`src/rtl/serial_adder_pkg.sv`:
```
// rtl/serial_adder_pkg.sv - shared state encoding and sizing helper for serial_adder
// Contents:
//   state_e    control FSM states IDLE=2'b00, SHIFT=2'b01, DONE=2'b10
//   cnt_width  bit-counter width, max(1, clog2(w))
package serial_adder_pkg;

    typedef enum logic [1:0] {
        IDLE  = 2'b00,
        SHIFT = 2'b01,
        DONE  = 2'b10
    } state_e;

    // A one-bit adder still needs a one-bit counter; clog2(1) would give zero.
    function automatic int cnt_width(input int w);
        return (w > 1) ? $clog2(w) : 1;
    endfunction

endpackage

```
`src/rtl/serial_adder_fa.sv`:
```
// rtl/serial_adder_fa.sv - one-bit full-adder slice built from two half-adder cells
// serial_adder_ha ports:
//   a, b   in   addend bits
//   s      out  a ^ b
//   c      out  a & b
// serial_adder_fa ports:
//   a, b   in   addend bits
//   cin    in   carry in
//   s      out  sum bit
//   cout   out  carry out
module serial_adder_ha (
    input  logic a,
    input  logic b,
    output logic s,
    output logic c
);
    assign s = a ^ b;
    assign c = a & b;
endmodule

module serial_adder_fa (
    input  logic a,
    input  logic b,
    input  logic cin,
    output logic s,
    output logic cout
);
    logic s0;
    logic c0;
    logic c1;

    serial_adder_ha u_ha0 (.a(a),  .b(b),   .s(s0), .c(c0));
    serial_adder_ha u_ha1 (.a(s0), .b(cin), .s(s),  .c(c1));

    // The two half-adder carries can never both be 1, so OR is exact.
    assign cout = c0 | c1;
endmodule

```
`src/rtl/serial_adder.sv`:
```
// rtl/serial_adder.sv - bit-serial WIDTH-bit adder, LSB first, one bit per clock
// Ports:
//   clk    in   rising-edge clock
//   rst_n  in   asynchronous active-low reset
//   start  in   request, accepted in IDLE or DONE
//   a, b   in   WIDTH-bit operands, sampled at the accept edge
//   cin    in   carry-in, sampled at the accept edge
//   busy   out  high while shifting
//   done   out  one-cycle pulse, results valid
//   sum    out  registered WIDTH-bit result, held until the next completion
//   cout   out  registered carry-out of the MSB
//   ovf    out  registered signed overflow
module serial_adder
    import serial_adder_pkg::*;
#(
    parameter int WIDTH = 8
) (
    input  logic             clk,
    input  logic             rst_n,
    input  logic             start,
    input  logic [WIDTH-1:0] a,
    input  logic [WIDTH-1:0] b,
    input  logic             cin,
    output logic             busy,
    output logic             done,
    output logic [WIDTH-1:0] sum,
    output logic             cout,
    output logic             ovf
);

    localparam int            CW   = cnt_width(WIDTH);
    localparam logic [CW-1:0] LAST = CW'(WIDTH - 1);

    state_e           state_q, state_d;
    logic [WIDTH-1:0] a_sh_q,  a_sh_d;
    logic [WIDTH-1:0] b_sh_q,  b_sh_d;
    logic [WIDTH-1:0] s_sh_q,  s_sh_d;
    logic [WIDTH-1:0] sum_q,   sum_d;
    logic [CW-1:0]    count_q, count_d;
    logic             carry_q, carry_d;
    logic             cout_q,  cout_d;
    logic             ovf_q,   ovf_d;

    logic             fa_s;
    logic             fa_c;
    logic [WIDTH-1:0] s_shifted;

    serial_adder_fa u_fa (
        .a   (a_sh_q[0]),
        .b   (b_sh_q[0]),
        .cin (carry_q),
        .s   (fa_s),
        .cout(fa_c)
    );

    // New sum bit enters at the MSB; after WIDTH shifts bit 0 sits at the LSB.
    generate
        if (WIDTH == 1) begin : g_s_one
            assign s_shifted = fa_s;
        end else begin : g_s_many
            assign s_shifted = {fa_s, s_sh_q[WIDTH-1:1]};
        end
    endgenerate

    always_comb begin
        state_d = state_q;
        a_sh_d  = a_sh_q;
        b_sh_d  = b_sh_q;
        s_sh_d  = s_sh_q;
        sum_d   = sum_q;
        count_d = count_q;
        carry_d = carry_q;
        cout_d  = cout_q;
        ovf_d   = ovf_q;

        case (state_q)
            IDLE, DONE: begin
                if (start) begin
                    a_sh_d  = a;
                    b_sh_d  = b;
                    carry_d = cin;
                    count_d = '0;
                    state_d = SHIFT;
                end else if (state_q == DONE) begin
                    state_d = IDLE;
                end
            end
            SHIFT: begin
                a_sh_d  = a_sh_q >> 1;
                b_sh_d  = b_sh_q >> 1;
                s_sh_d  = s_shifted;
                carry_d = fa_c;
                count_d = count_q + CW'(1);
                if (count_q == LAST) begin
                    sum_d   = s_shifted;
                    cout_d  = fa_c;
                    // carry_q is the carry into the MSB on this last edge.
                    ovf_d   = carry_q ^ fa_c;
                    state_d = DONE;
                end
            end
            default: state_d = IDLE;
        endcase
    end

    always_ff @(posedge clk or negedge rst_n) begin
        if (!rst_n) begin
            state_q <= IDLE;
            a_sh_q  <= '0;
            b_sh_q  <= '0;
            s_sh_q  <= '0;
            sum_q   <= '0;
            count_q <= '0;
            carry_q <= 1'b0;
            cout_q  <= 1'b0;
            ovf_q   <= 1'b0;
        end else begin
            state_q <= state_d;
            a_sh_q  <= a_sh_d;
            b_sh_q  <= b_sh_d;
            s_sh_q  <= s_sh_d;
            sum_q   <= sum_d;
            count_q <= count_d;
            carry_q <= carry_d;
            cout_q  <= cout_d;
            ovf_q   <= ovf_d;
        end
    end

    // Each status bit is a single state flop, so neither can glitch.
    assign busy = state_q[0];
    assign done = state_q[1];
    assign sum  = sum_q;
    assign cout = cout_q;
    assign ovf  = ovf_q;

endmodule

```
`config.mk`:
```
export PLATFORM = asap7
export DESIGN_NAME = serial_adder
export DESIGN_NICKNAME = d
export VERILOG_FILES = /design/src/rtl/serial_adder_pkg.sv /design/src/rtl/serial_adder_fa.sv /design/src/rtl/serial_adder.sv
export SDC_FILE = /design/constraint.sdc
export NUM_CORES = 1
export LEC_CHECK = 0
export BUFFER_PORTS_ARGS = -buffer_cell BUFx2_ASAP7_75t_R
export CAP_MARGIN = 25
export CORE_ASPECT_RATIO = 1.25
export CORE_MARGIN = 1.2
export CORE_UTILIZATION = 55
export CORNER = BC
export CTS_BUF_LIST = BUFx8_ASAP7_75t_R
export DETAILED_ROUTE_END_ITERATION = 16
export GPL_TIMING_DRIVEN = 0
export PLACE_DENSITY = 0.89
export SKIP_LAST_GASP = 1
export SLEW_MARGIN = 0
export SYNTH_ARGS = -nofsm -noshare
export SYNTH_HDL_FRONTEND = slang
export SYNTH_SLANG_ARGS = --single-unit
```
`constraint.sdc`:
```
# times in ps, capacitances in fF
create_clock -name clk -period 390 [get_ports clk]
set_input_delay 19.5 -clock clk [delete_from_list [all_inputs] [get_ports clk]]
set_output_delay 19.5 -clock clk [all_outputs]
set_load 0.5 [all_outputs]
```
==> impl_metrics.py, run 1 <==
metrics = {
    "power_and_ir_drop": {
        "p_sw_frac": 0.3665,
        "pwr-share-clk": 0.148,
        "share_comb_of_total_power": 0.438,
        "max-vdd-ir-drop_mv": 4.197,
        "p_seq_frac": 0.414,
        "power_density_nw_per_um2": 22090,
        "p_int_mw": 0.4705,
        "finalPower_mw": 0.7427,
        "p_leak_nw": 14.31,
        "power_switching_mw": 0.2722,
    },
    "run": {
        "drv_cap": 0,
    },
    "synth": {
        "syn_area_per_cell_um2": 0.1596,
        "syn_inst": 169,
        "syn_area_um2": 26.97,
        "synth_seq_cells": 39,
        "synth_warnings": 1,
        "netlist-cell-type-count": 26,
        "synth_seq_area_share": 0.5481,
    },
    "detailed_routing": {
        "first_pass_iters": 4,
        "wl_um": 480,
        "routedWlPerCell_um": 1.584,
        "wl_m2_um": 157,
        "vias_per_cell": 6.248,
        "final_antenna_net_count": 0,
        "drt-initial-drc-count": 51,
        "dr_total_vias": 1893,
        "drc": 0,
        "route.m3.wl_um": 252,
        "route.m4.wl_um": 55,
    },
    "min_path": {
        "worst_hold_path_type": "input port to flop",
    },
    "cells_and_area": {
        "fillCellCount": 246,
        "postLayoutCoreUtil": 0.7161,
        "finalNetCount": 267,
        "diodes": 0,
        "syn2layout_area_growth_pct": 24.65,
        "drive_gt1_frac": 0.2429,
        "layout_common_cells": "BUFx2, DFFASRHQNx1, TIEHIx1, INVx1, AND3x1",
        "finalInstanceArea_um2": 33.62,
        "finalNonFillerCells": 303,
    },
    "clock_network": {
        "clk-insertion-delay-late_ps": 36,
        "cts_tree": "done",
        "cts_made_buffers": 5,
        "cts.clk_slew.worst_paths_ps": 11,
        "cts_buffer_depth": 2,
        "cts_resized": 0,
        "cts_root_buffer": "BUFx8",
        "cts.sinks": 39,
        "htree_levels": 2,
    },
    "floorplan": {
        "rows": 28,
        "ios": 32,
        "core_um2": 46.95,
        "floorplan.initialDensity": 0.5745,
        "die_h_um": 10.23,
        "fp.dieArea_um2": 88.61,
        "die_w_um": 8.663,
    },
    "timing": {
        "worst_slew_pin_slew_ps": 123.8,
        "drv_slew": 0,
        "rsz0062_at_grt": "no",
        "finalCriticalPeriod_ps": 170.2,
        "worst_slack_ps": 219.8,
        "finalHoldWorstSlack_ps": 4.096,
        "finalSetupViolations": 0,
        "period_share": 0.4364,
        "slew_headroom": 0.6130,
        "clock.fmax_mhz": 5875,
        "finalHoldViolations": 0,
        "fin_skew_ps": 1.729,
        "fin_setup_tns_ps": 0,
    },
    "placement": {
        "place_inst": 293,
        "placed_area_um2": 32.46,
        "post-place-ws_ps": 224.4,
        "io_buffers": 30,
        "place_congestion": 0.4920,
        "dp_hpwl_um": 359.7,
    },
    "setup_path": {
        "cp_num_buf_inv": 3,
        "critPathMaxFanout": 10,
        "crit_arrival_ps": 151,
        "crit_path_max_incr_delay_ps": 50,
        "critPathRequiredTime_ps": 371,
        "critical_path.top_delay_family": "buffers and inverters",
        "start_kind": "flop",
        "crit_chain": "INVx1 > BUFx2 > BUFx2",
        "cp-end-kind": "primary output",
        "cpMostUsedCell": "BUFx2",
        "path_class": "flop to primary output",
        "worst_path_max_delay_cell": "DFFASRHQNx1",
        "r2r_slack_ps": 221,
    },
    "global_routing": {
        "grt_pass1_wl_um": 820,
        "grt_pass1_vias": 1881,
        "grt_max_degree": 40,
        "overflow": 0,
        "grt_util_all_layers": 0.07262,
    },
    "outcome": {
        "status": "finished clean",
    },
}
[cell type report]
type,instances,area (um^2),share of cell area
sequential,39,14.78,0.4397
clock buffer,5,0.8748,0.02602
buffer,12,1.006,0.02992
timing repair buffer,32,2.333,0.06938
tap,56,1.633,0.04857
tie,39,1.706,0.05074
inverter,34,1.662,0.04944
clock inverter,3,0.1458,0.004337
multi-input combinational,83,9.477,0.2819
[registers in the layout, indices dropped and copies added (netlist names)]
signal / cells
b_sh_q: 8
count_q: 3
s_sh_q: 7
a_sh_q: 8
ovf: 1
state_q: 2
carry_q: 1
sum: 8
cout: 1
[synthesized netlist by cell type]
cell type    count  area (um^2)
TIEHIx1          1      0.04374
OR3x1            2       0.1750
OA31x2           1       0.2187
AND2x2           1      0.08748
AND4x1           9       0.9185
OAI21x1          2       0.2333
OA21x2           2       0.2041
INVx6            1       0.1166
AO221x1         15        2.187
AO21x1           2       0.1750
FAx1             1       0.2041
AO31x2           1       0.2333
INVx8            1       0.1458
BUFx6f           1       0.1458
DFFASRHQNx1     39        14.78
AOI21x1         16        1.866
AND4x2           1       0.1166
NOR3x1           1       0.1604
BUFx2            7       0.5103
XOR2x2           1       0.1604
INVx1           32        1.400
AND3x1          23        2.012
BUFx3            4       0.3499
NAND2x1          2       0.1750
OR4x2            1       0.1166
AO32x1           2       0.2333
[cell families (layout without fill, tap and decap cells)]
family | after synthesis | count (layout) | synth area share
buffers and inverters | 46 | 86 | 0.09892
AO/OA/AOI/OAI | 41 | 41 | 0.1984
AND/OR/NAND/NOR | 40 | 40 | 0.1395
flip-flops | 39 | 39 | 0.5481
adder cells (fa/ha/maj) | 1 | 1 | 0.007568
other | 1 | 39 | 0.001622
XOR/XNOR | 1 | 1 | 0.005946
[tightest hold or removal path: cells and delay by family]
| kind | cells | cell delay, ps |
|---|---|---|
| buffers and inverters | 1 | 15 |
| and+or+nand+nor | 1 | 11 |
| AOI/OAI and AO/OA | 1 | 6 |
[routing by layer]
| metal | share of wire | GRT usage |
|---|---|---|
| M7 | 0 | 0 |
| M5 | 0.029 | 0.02428 |
| M6 | 0 | 0 |
| M2 | 0.33 | 0.1321 |
| M4 | 0.11 | 0.03191 |
| M3 | 0.53 | 0.1638 |
[power groups by stage]
stage / clock network (mW) / registers (mW) / logic [mW]
2_1_floorplan: 0 / 0.304 / 0.266
3_3_place_gp: 0 / 0.308 / 0.319
3_5_place_dp: 0 / 0.311 / 0.325
4_1_cts: 0.110 / 0.308 / 0.326
5_1_grt: 0.115 / 0.312 / 0.343
6_report: 0.110 / 0.308 / 0.325
[path summary, 6_finish.rpt]
kind	cells past startpoint	end	from
worst max-delay path	3	busy	state_q[0]$_DFFE_PN0P_
worst min-delay path	3	state_q[0]$_DFFE_PN0P_	start
worst max register to register	5	ovf$_DFFE_PN0P_	count_q[1]$_DFFE_PN0P_
worst min register to register	1	sum[6]$_DFFE_PN0P_	sum[6]$_DFFE_PN0P_
max in group asynchronous	1	carry_q$_DFFE_PN0P_	rst_n
min in group asynchronous	1	sum[5]$_DFFE_PN0P_	rst_n
[what timing repair did]
action	in CTS	in global routing
hold endpoints to repair	2	0
endpoints found under the setup margin	0	0
hold buffers	2	0
setup buffers	0	0
Note: power is estimated with default switching activity, not from simulation.
==> run 2, diff against run 1 <==
--- a/config.mk
+++ b/config.mk
@@ -9,7 +9,7 @@
 export CAP_MARGIN = 25
 export CORE_ASPECT_RATIO = 1.25
 export CORE_MARGIN = 1.2
-export CORE_UTILIZATION = 55
+export CORE_UTILIZATION = 53
 export CORNER = BC
 export CTS_BUF_LIST = BUFx8_ASAP7_75t_R
 export DETAILED_ROUTE_END_ITERATION = 16
==> constraint.sdc (replaced) <==
# times in ps, capacitances in fF
create_clock -name clk -period 140 [get_ports clk]
set_input_delay 7 -clock clk [delete_from_list [all_inputs] [get_ports clk]]
set_output_delay 7 -clock clk [all_outputs]
set_load 0.5 [all_outputs]
==> impl_metrics.py, run 2 (synthesis results as in run 1) <==
metrics = {
    "floorplan": {
        "fp.dieArea_um2": 91.09,
        "core_um2": 47.76,
        "floorplan.initialDensity": 0.5647,
        "rows": 28,
        "ios": 32,
        "die_w_um": 8.780,
        "die_h_um": 10.38,
    },
    "setup_path": {
        "worst_path_max_delay_cell": "DFFASRHQNx1",
        "cp-end-kind": "flop",
        "critical_path.top_delay_family": "flip-flops",
        "crit_path_max_incr_delay_ps": 47,
        "start_kind": "flop",
        "path_class": "flop to flop",
        "crit_arrival_ps": 177,
        "cp_num_buf_inv": 2,
        "critPathMaxFanout": 2,
        "crit_chain": "INVx2 > FAx1 > BUFx3 > AND4x1 > AOI21x1",
        "critPathRequiredTime_ps": 163,
    },
    "timing": {
        "worst_slack_ps": -14.30,
        "finalCriticalPeriod_ps": 154.3,
        "drv_slew": 0,
        "slew_headroom": 0.6191,
        "clock.fmax_mhz": 6481,
        "worst_slew_pin_slew_ps": 121.9,
        "fin_skew_ps": 1.969,
        "finalSetupViolations": 37,
        "fin_setup_tns_ps": -229.5,
        "finalHoldViolations": 0,
        "period_share": 1.102,
        "rsz0062_at_grt": "yes",
    },
    "cells_and_area": {
        "layout_common_cells": "BUFx2, DFFASRHQNx1, TIEHIx1, INVx1, AND3x1",
        "finalNetCount": 305,
        "finalInstanceArea_um2": 38.10,
        "drive_gt1_frac": 0.3649,
        "diodes": 0,
        "final_common_cell": "BUFx2",
        "fillCellCount": 191,
        "syn2layout_area_growth_pct": 41.24,
    },
    "clock_network": {
        "cts.clk_slew.worst_paths_ps": 12,
        "cts_root_buffer": "BUFx8",
        "cts_buffer_depth": 2,
        "htree_levels": 2,
        "cts_tree": "done",
        "cts_made_buffers": 5,
        "clk-insertion-delay-late_ps": 37,
        "cts.sinks": 39,
    },
    "outcome": {
        "status": "complete, but fails checks",
        "violations": "setup timing",
    },
    "global_routing": {
        "overflow": 0,
        "grt_pass1_wl_um": 975,
        "grt_util_all_layers": 0.08486,
        "gr-usage-m3": 0.1705,
        "busiest_layer": "M2",
        "grt_use_m4": 0.02430,
        "grt_pass1_vias": 2005,
        "globalRoutem2Util": 0.1813,
        "grt_max_degree": 40,
    },
    "power_and_ir_drop": {
        "p_leak_nw": 18.43,
        "power_density_nw_per_um2": 64820,
        "power_switching_mw": 0.8910,
        "pwr-share-clk": 0.126,
        "p_int_mw": 1.578,
        "max-vdd-ir-drop_mv": 13.51,
        "p_sw_frac": 0.3608,
        "share_comb_of_total_power": 0.533,
        "p_seq_frac": 0.341,
    },
    "detailed_routing": {
        "dr_total_vias": 2167,
        "drc": 0,
        "first_pass_iters": 4,
        "route.m3.wl_um": 334,
        "route.m4.wl_um": 76,
        "drt-initial-drc-count": 70,
        "wl_m2_um": 200,
        "routedWlPerCell_um": 1.909,
        "wl_um": 651,
        "vias_per_cell": 6.355,
        "final_antenna_net_count": 0,
    },
    "placement": {
        "place_congestion": 0.4775,
        "placed_area_um2": 32.53,
        "io_buffers": 30,
        "post-place-ws_ps": -25.86,
        "dp_hpwl_um": 347.5,
    },
    "min_path": {
        "worst_hold_path_type": "input port to flop",
    },
    "run": {
        "drv_cap": 0,
    },
}
## run 2: changes by cell type in the layout (fill, tap and decap cells not counted), sizes merged
cell,change
BUF,+38
## run 2: timing repair
action	4_1_cts	5_1_grt
resized for setup	30	7
pin swaps	9	14
hold buffers	20	0
endpoints found under the hold margin	56	0
cloned	1	2
setup buffers	15	2
endpoints found under the setup margin	33	37
## run 2: per-stage QoR
stage	cells	total power [mW]	hold slack [ps]	util
finish	341	2.469	1.987	0.7976
global route	341	2.540	2.403	0.7976
CTS	337	2.355	2.313	0.7839
detailed placement	293	1.772	25.58	0.6810
global placement	293	1.751	25.29	0.6810
floorplan	207	1.596	-9.904	-
## run 2: layer usage
| metal | part of all wire | up-vias |
|---|---|---|
| M1 | - | 772 |
| M2 | 0.31 | 1140 |
| M3 | 0.51 | 221 |
| M4 | 0.12 | 32 |
| M5 | 0.060 | 2 |
| M6 | 0 | 0 |
| M7 | 0 | - |
## run 2: worst min-delay path, cell delays in order
cell     delay (ps)
BUFx3            15
AND3x1           13
AO221x1          15
## run 2: final timing paths
check / start / endpoint / slack [ps] / cells after the start
min in group asynchronous: rst_n / sum[4]$_DFFE_PN0P_ / 4 / 2
hold reg to reg: sum[5]$_DFFE_PN0P_ / sum[5]$_DFFE_PN0P_ / 40 / 1
max in group asynchronous: rst_n / b_sh_q[7]$_DFFE_PN0P_ / 113 / 2
setup reg to reg: carry_q$_DFFE_PN0P_ / sum[7]$_DFFE_PN0P_ / -14 / 5
setup / recovery: carry_q$_DFFE_PN0P_ / sum[7]$_DFFE_PN0P_ / -14 / 5
hold / removal: start / b_sh_q[1]$_DFFE_PN0P_ / 2 / 3
## run 2: layout make-up
type	instances	area, um^2	area share
Buffer	12	1.414	0.03712
Clock buffer	5	0.8748	0.02296
Clock inverter	3	0.1458	0.003827
Inverter	34	1.706	0.04478
Multi-Input combinational cell	83	9.842	0.2583
Sequential cell	39	14.78	0.3881
Tap cell	56	1.633	0.04286
Tie cell	39	1.706	0.04478
Timing Repair Buffer	70	5.992	0.1573
## run 2: power by group through the flow
stage	clock [mW]	sequential (mW)	combinational (mW)
2_1_floorplan	0	0.847	0.749
3_3_place_gp	0	0.858	0.893
3_5_place_dp	0	0.863	0.909
4_1_cts	0.310	0.835	1.21
5_1_grt	0.325	0.852	1.36
6_report	0.312	0.841	1.32
==> run 3, diff against run 2 <==
--- a/config.mk
+++ b/config.mk
@@ -9,7 +9,7 @@
 export CAP_MARGIN = 25
 export CORE_ASPECT_RATIO = 1.25
 export CORE_MARGIN = 1.2
-export CORE_UTILIZATION = 53
+export CORE_UTILIZATION = 55
 export CORNER = BC
 export CTS_BUF_LIST = BUFx8_ASAP7_75t_R
 export DETAILED_ROUTE_END_ITERATION = 16
==> constraint.sdc (replaced) <==
# times in ps, capacitances in fF
create_clock -name clk -period 150 [get_ports clk]
set_input_delay 7.5 -clock clk [delete_from_list [all_inputs] [get_ports clk]]
set_output_delay 7.5 -clock clk [all_outputs]
set_load 0.5 [all_outputs]
==> impl_metrics.py, run 3 (synthesis results as in run 1) <==
metrics = {
    "global_routing": {
        "overflow": 0,
        "grt_util_all_layers": 0.07765,
        "grt_pass1_vias": 1943,
        "grt_max_degree": 40,
        "grt_pass1_wl_um": 881,
    },
    "timing": {
        "finalHoldWorstSlack_ps": 3.006,
        "clock.fmax_mhz": 6483,
        "drv_slew": 0,
        "finalSetupViolations": 2,
        "finalCriticalPeriod_ps": 154.2,
        "rsz0062_at_grt": "yes",
        "fin_skew_ps": 1.974,
        "finalHoldViolations": 0,
        "fin_setup_tns_ps": -4.373,
        "slew_headroom": 0.6196,
        "worst_slew_pin_slew_ps": 121.7,
        "worst_slack_ps": -4.244,
        "period_share": 1.028,
    },
    "detailed_routing": {
        "first_pass_iters": 4,
        "routedWlPerCell_um": 1.583,
        "drt-initial-drc-count": 58,
        "route.m3.wl_um": 295,
        "vias_per_cell": 6.048,
        "drc": 0,
        "final_antenna_net_count": 0,
        "route.m4.wl_um": 59,
        "dr_total_vias": 2002,
        "wl_m2_um": 157,
        "wl_um": 524,
    },
    "cells_and_area": {
        "fillCellCount": 208,
        "finalNetCount": 295,
        "syn2layout_area_growth_pct": 34.70,
        "layout_common_cells": "BUFx2, DFFASRHQNx1, TIEHIx1, INVx1, AND3x1",
        "multi_input_area_um2": 9.594,
        "final_common_cell": "BUFx2",
        "diodes": 0,
        "drive_gt1_frac": 0.3345,
        "regArea_um2": 14.78,
    },
    "setup_path": {
        "start_kind": "flop",
        "critPathRequiredTime_ps": 182,
        "critPathMaxFanout": 2,
        "path_class": "flop to flop",
        "cp-end-kind": "flop",
        "crit_arrival_ps": 187,
    },
    "placement": {
        "io_buffers": 30,
        "place_congestion": 0.4839,
        "post-place-ws_ps": -16.41,
        "dp_hpwl_um": 349.6,
    },
    "outcome": {
        "status": "complete, but fails checks",
        "violations": "setup timing",
    },
    "floorplan": {
        "die_h_um": 10.23,
        "fp.dieArea_um2": 88.61,
        "rows": 28,
        "ios": 32,
        "core_um2": 46.95,
        "floorplan.initialDensity": 0.5745,
        "die_w_um": 8.663,
    },
    "power_and_ir_drop": {
        "p_leak_nw": 16.56,
        "max-vdd-ir-drop_mv": 13.06,
        "power_density_nw_per_um2": 57110,
    },
    "run": {
        "drv_cap": 0,
    },
    "clock_network": {
        "htree_levels": 2,
        "cts_root_buffer": "BUFx8",
        "cts_buffer_depth": 2,
        "cts.clk_slew.worst_paths_ps": 12,
        "cts_made_buffers": 5,
        "clk-insertion-delay-late_ps": 36,
        "cts_tree": "done",
        "cts.sinks": 39,
    },
    "min_path": {
        "worst_hold_path_type": "input port to flop",
    },
}
-- run 3: timing repair --
action / in CTS / in global routing
gates cloned: 0 / 0
hold buffers: 20 / 0
endpoints found under the hold margin: 56 / 0
setup buffers: 7 / 3
gates resized for setup: 7 / 12
setup endpoints to repair: 39 / 24
pin swaps: 1 / 1
-- run 3: layout make-up --
cell class / count / share of cell area
flip-flops and latches: 39 / 0.4069
multi-input cells: 83 / 0.2640
repair buffers: 60 / 0.1244
inverters: 34 / 0.04695
tie cells: 39 / 0.04695
well taps: 56 / 0.04494
plain buffers: 12 / 0.03772
clock buffers: 5 / 0.02408
clock inverters: 3 / 0.004013
-- run 3: final timing paths --
| kind | startpoint | endpoint | slack, ps | cells after the start |
|---|---|---|---|---|
| max | carry_q$_DFFE_PN0P_ | ovf$_DFFE_PN0P_ | -4 | 5 |
| min | start | a_sh_q[5]$_DFFE_PN0P_ | 3 | 3 |
| max reg2reg | carry_q$_DFFE_PN0P_ | ovf$_DFFE_PN0P_ | -4 | 5 |
| min reg2reg | sum[1]$_DFFE_PN0P_ | sum[1]$_DFFE_PN0P_ | 39 | 1 |
| max in group asynchronous | rst_n | count_q[2]$_DFFE_PN0P_ | 123 | 2 |
| min in group asynchronous | rst_n | sum[5]$_DFFE_PN0P_ | 5 | 2 |
-- run 3: where the power goes --
group | switching [mW] | leakage (nW) | internal (mW) | total, mW
registers | 0.122 | 4.59 | 0.663 | 0.784
logic | 0.490 | 11.1 | 0.516 | 1.01
clock network | 0.129 | 0.826 | 0.156 | 0.285
-- run 3: layer usage --
layer / global-route usage / share of wire / vias to the layer above
M7: 0 / 0 / -
M3: 0.1794 / 0.56 / 140
M5: 0.01883 / 0.023 / 0
M6: 0 / 0 / 0
M1: - / - / 753
M4: 0.03236 / 0.11 / 18
M2: 0.1441 / 0.30 / 1091
-- run 3: through the flow --
step,utilization,total power [mW],cell area (um^2),cells
after detailed placement,0.6913,1.649,32.46,293
after CTS,0.7602,2.012,35.69,328
after global placement,0.6913,1.629,32.46,293
after floorplan,-,1.483,28.64,207
after global routing,0.7739,2.152,36.33,331
final,0.7739,2.075,36.33,331
-- run 3: worst max-delay path, stage by stage, from the launching register on --
cell         delay [ps]
DFFASRHQNx1          46
INVx2                11
FAx1                 23
XOR2x2               24
OR4x2                31
OA21x2               14
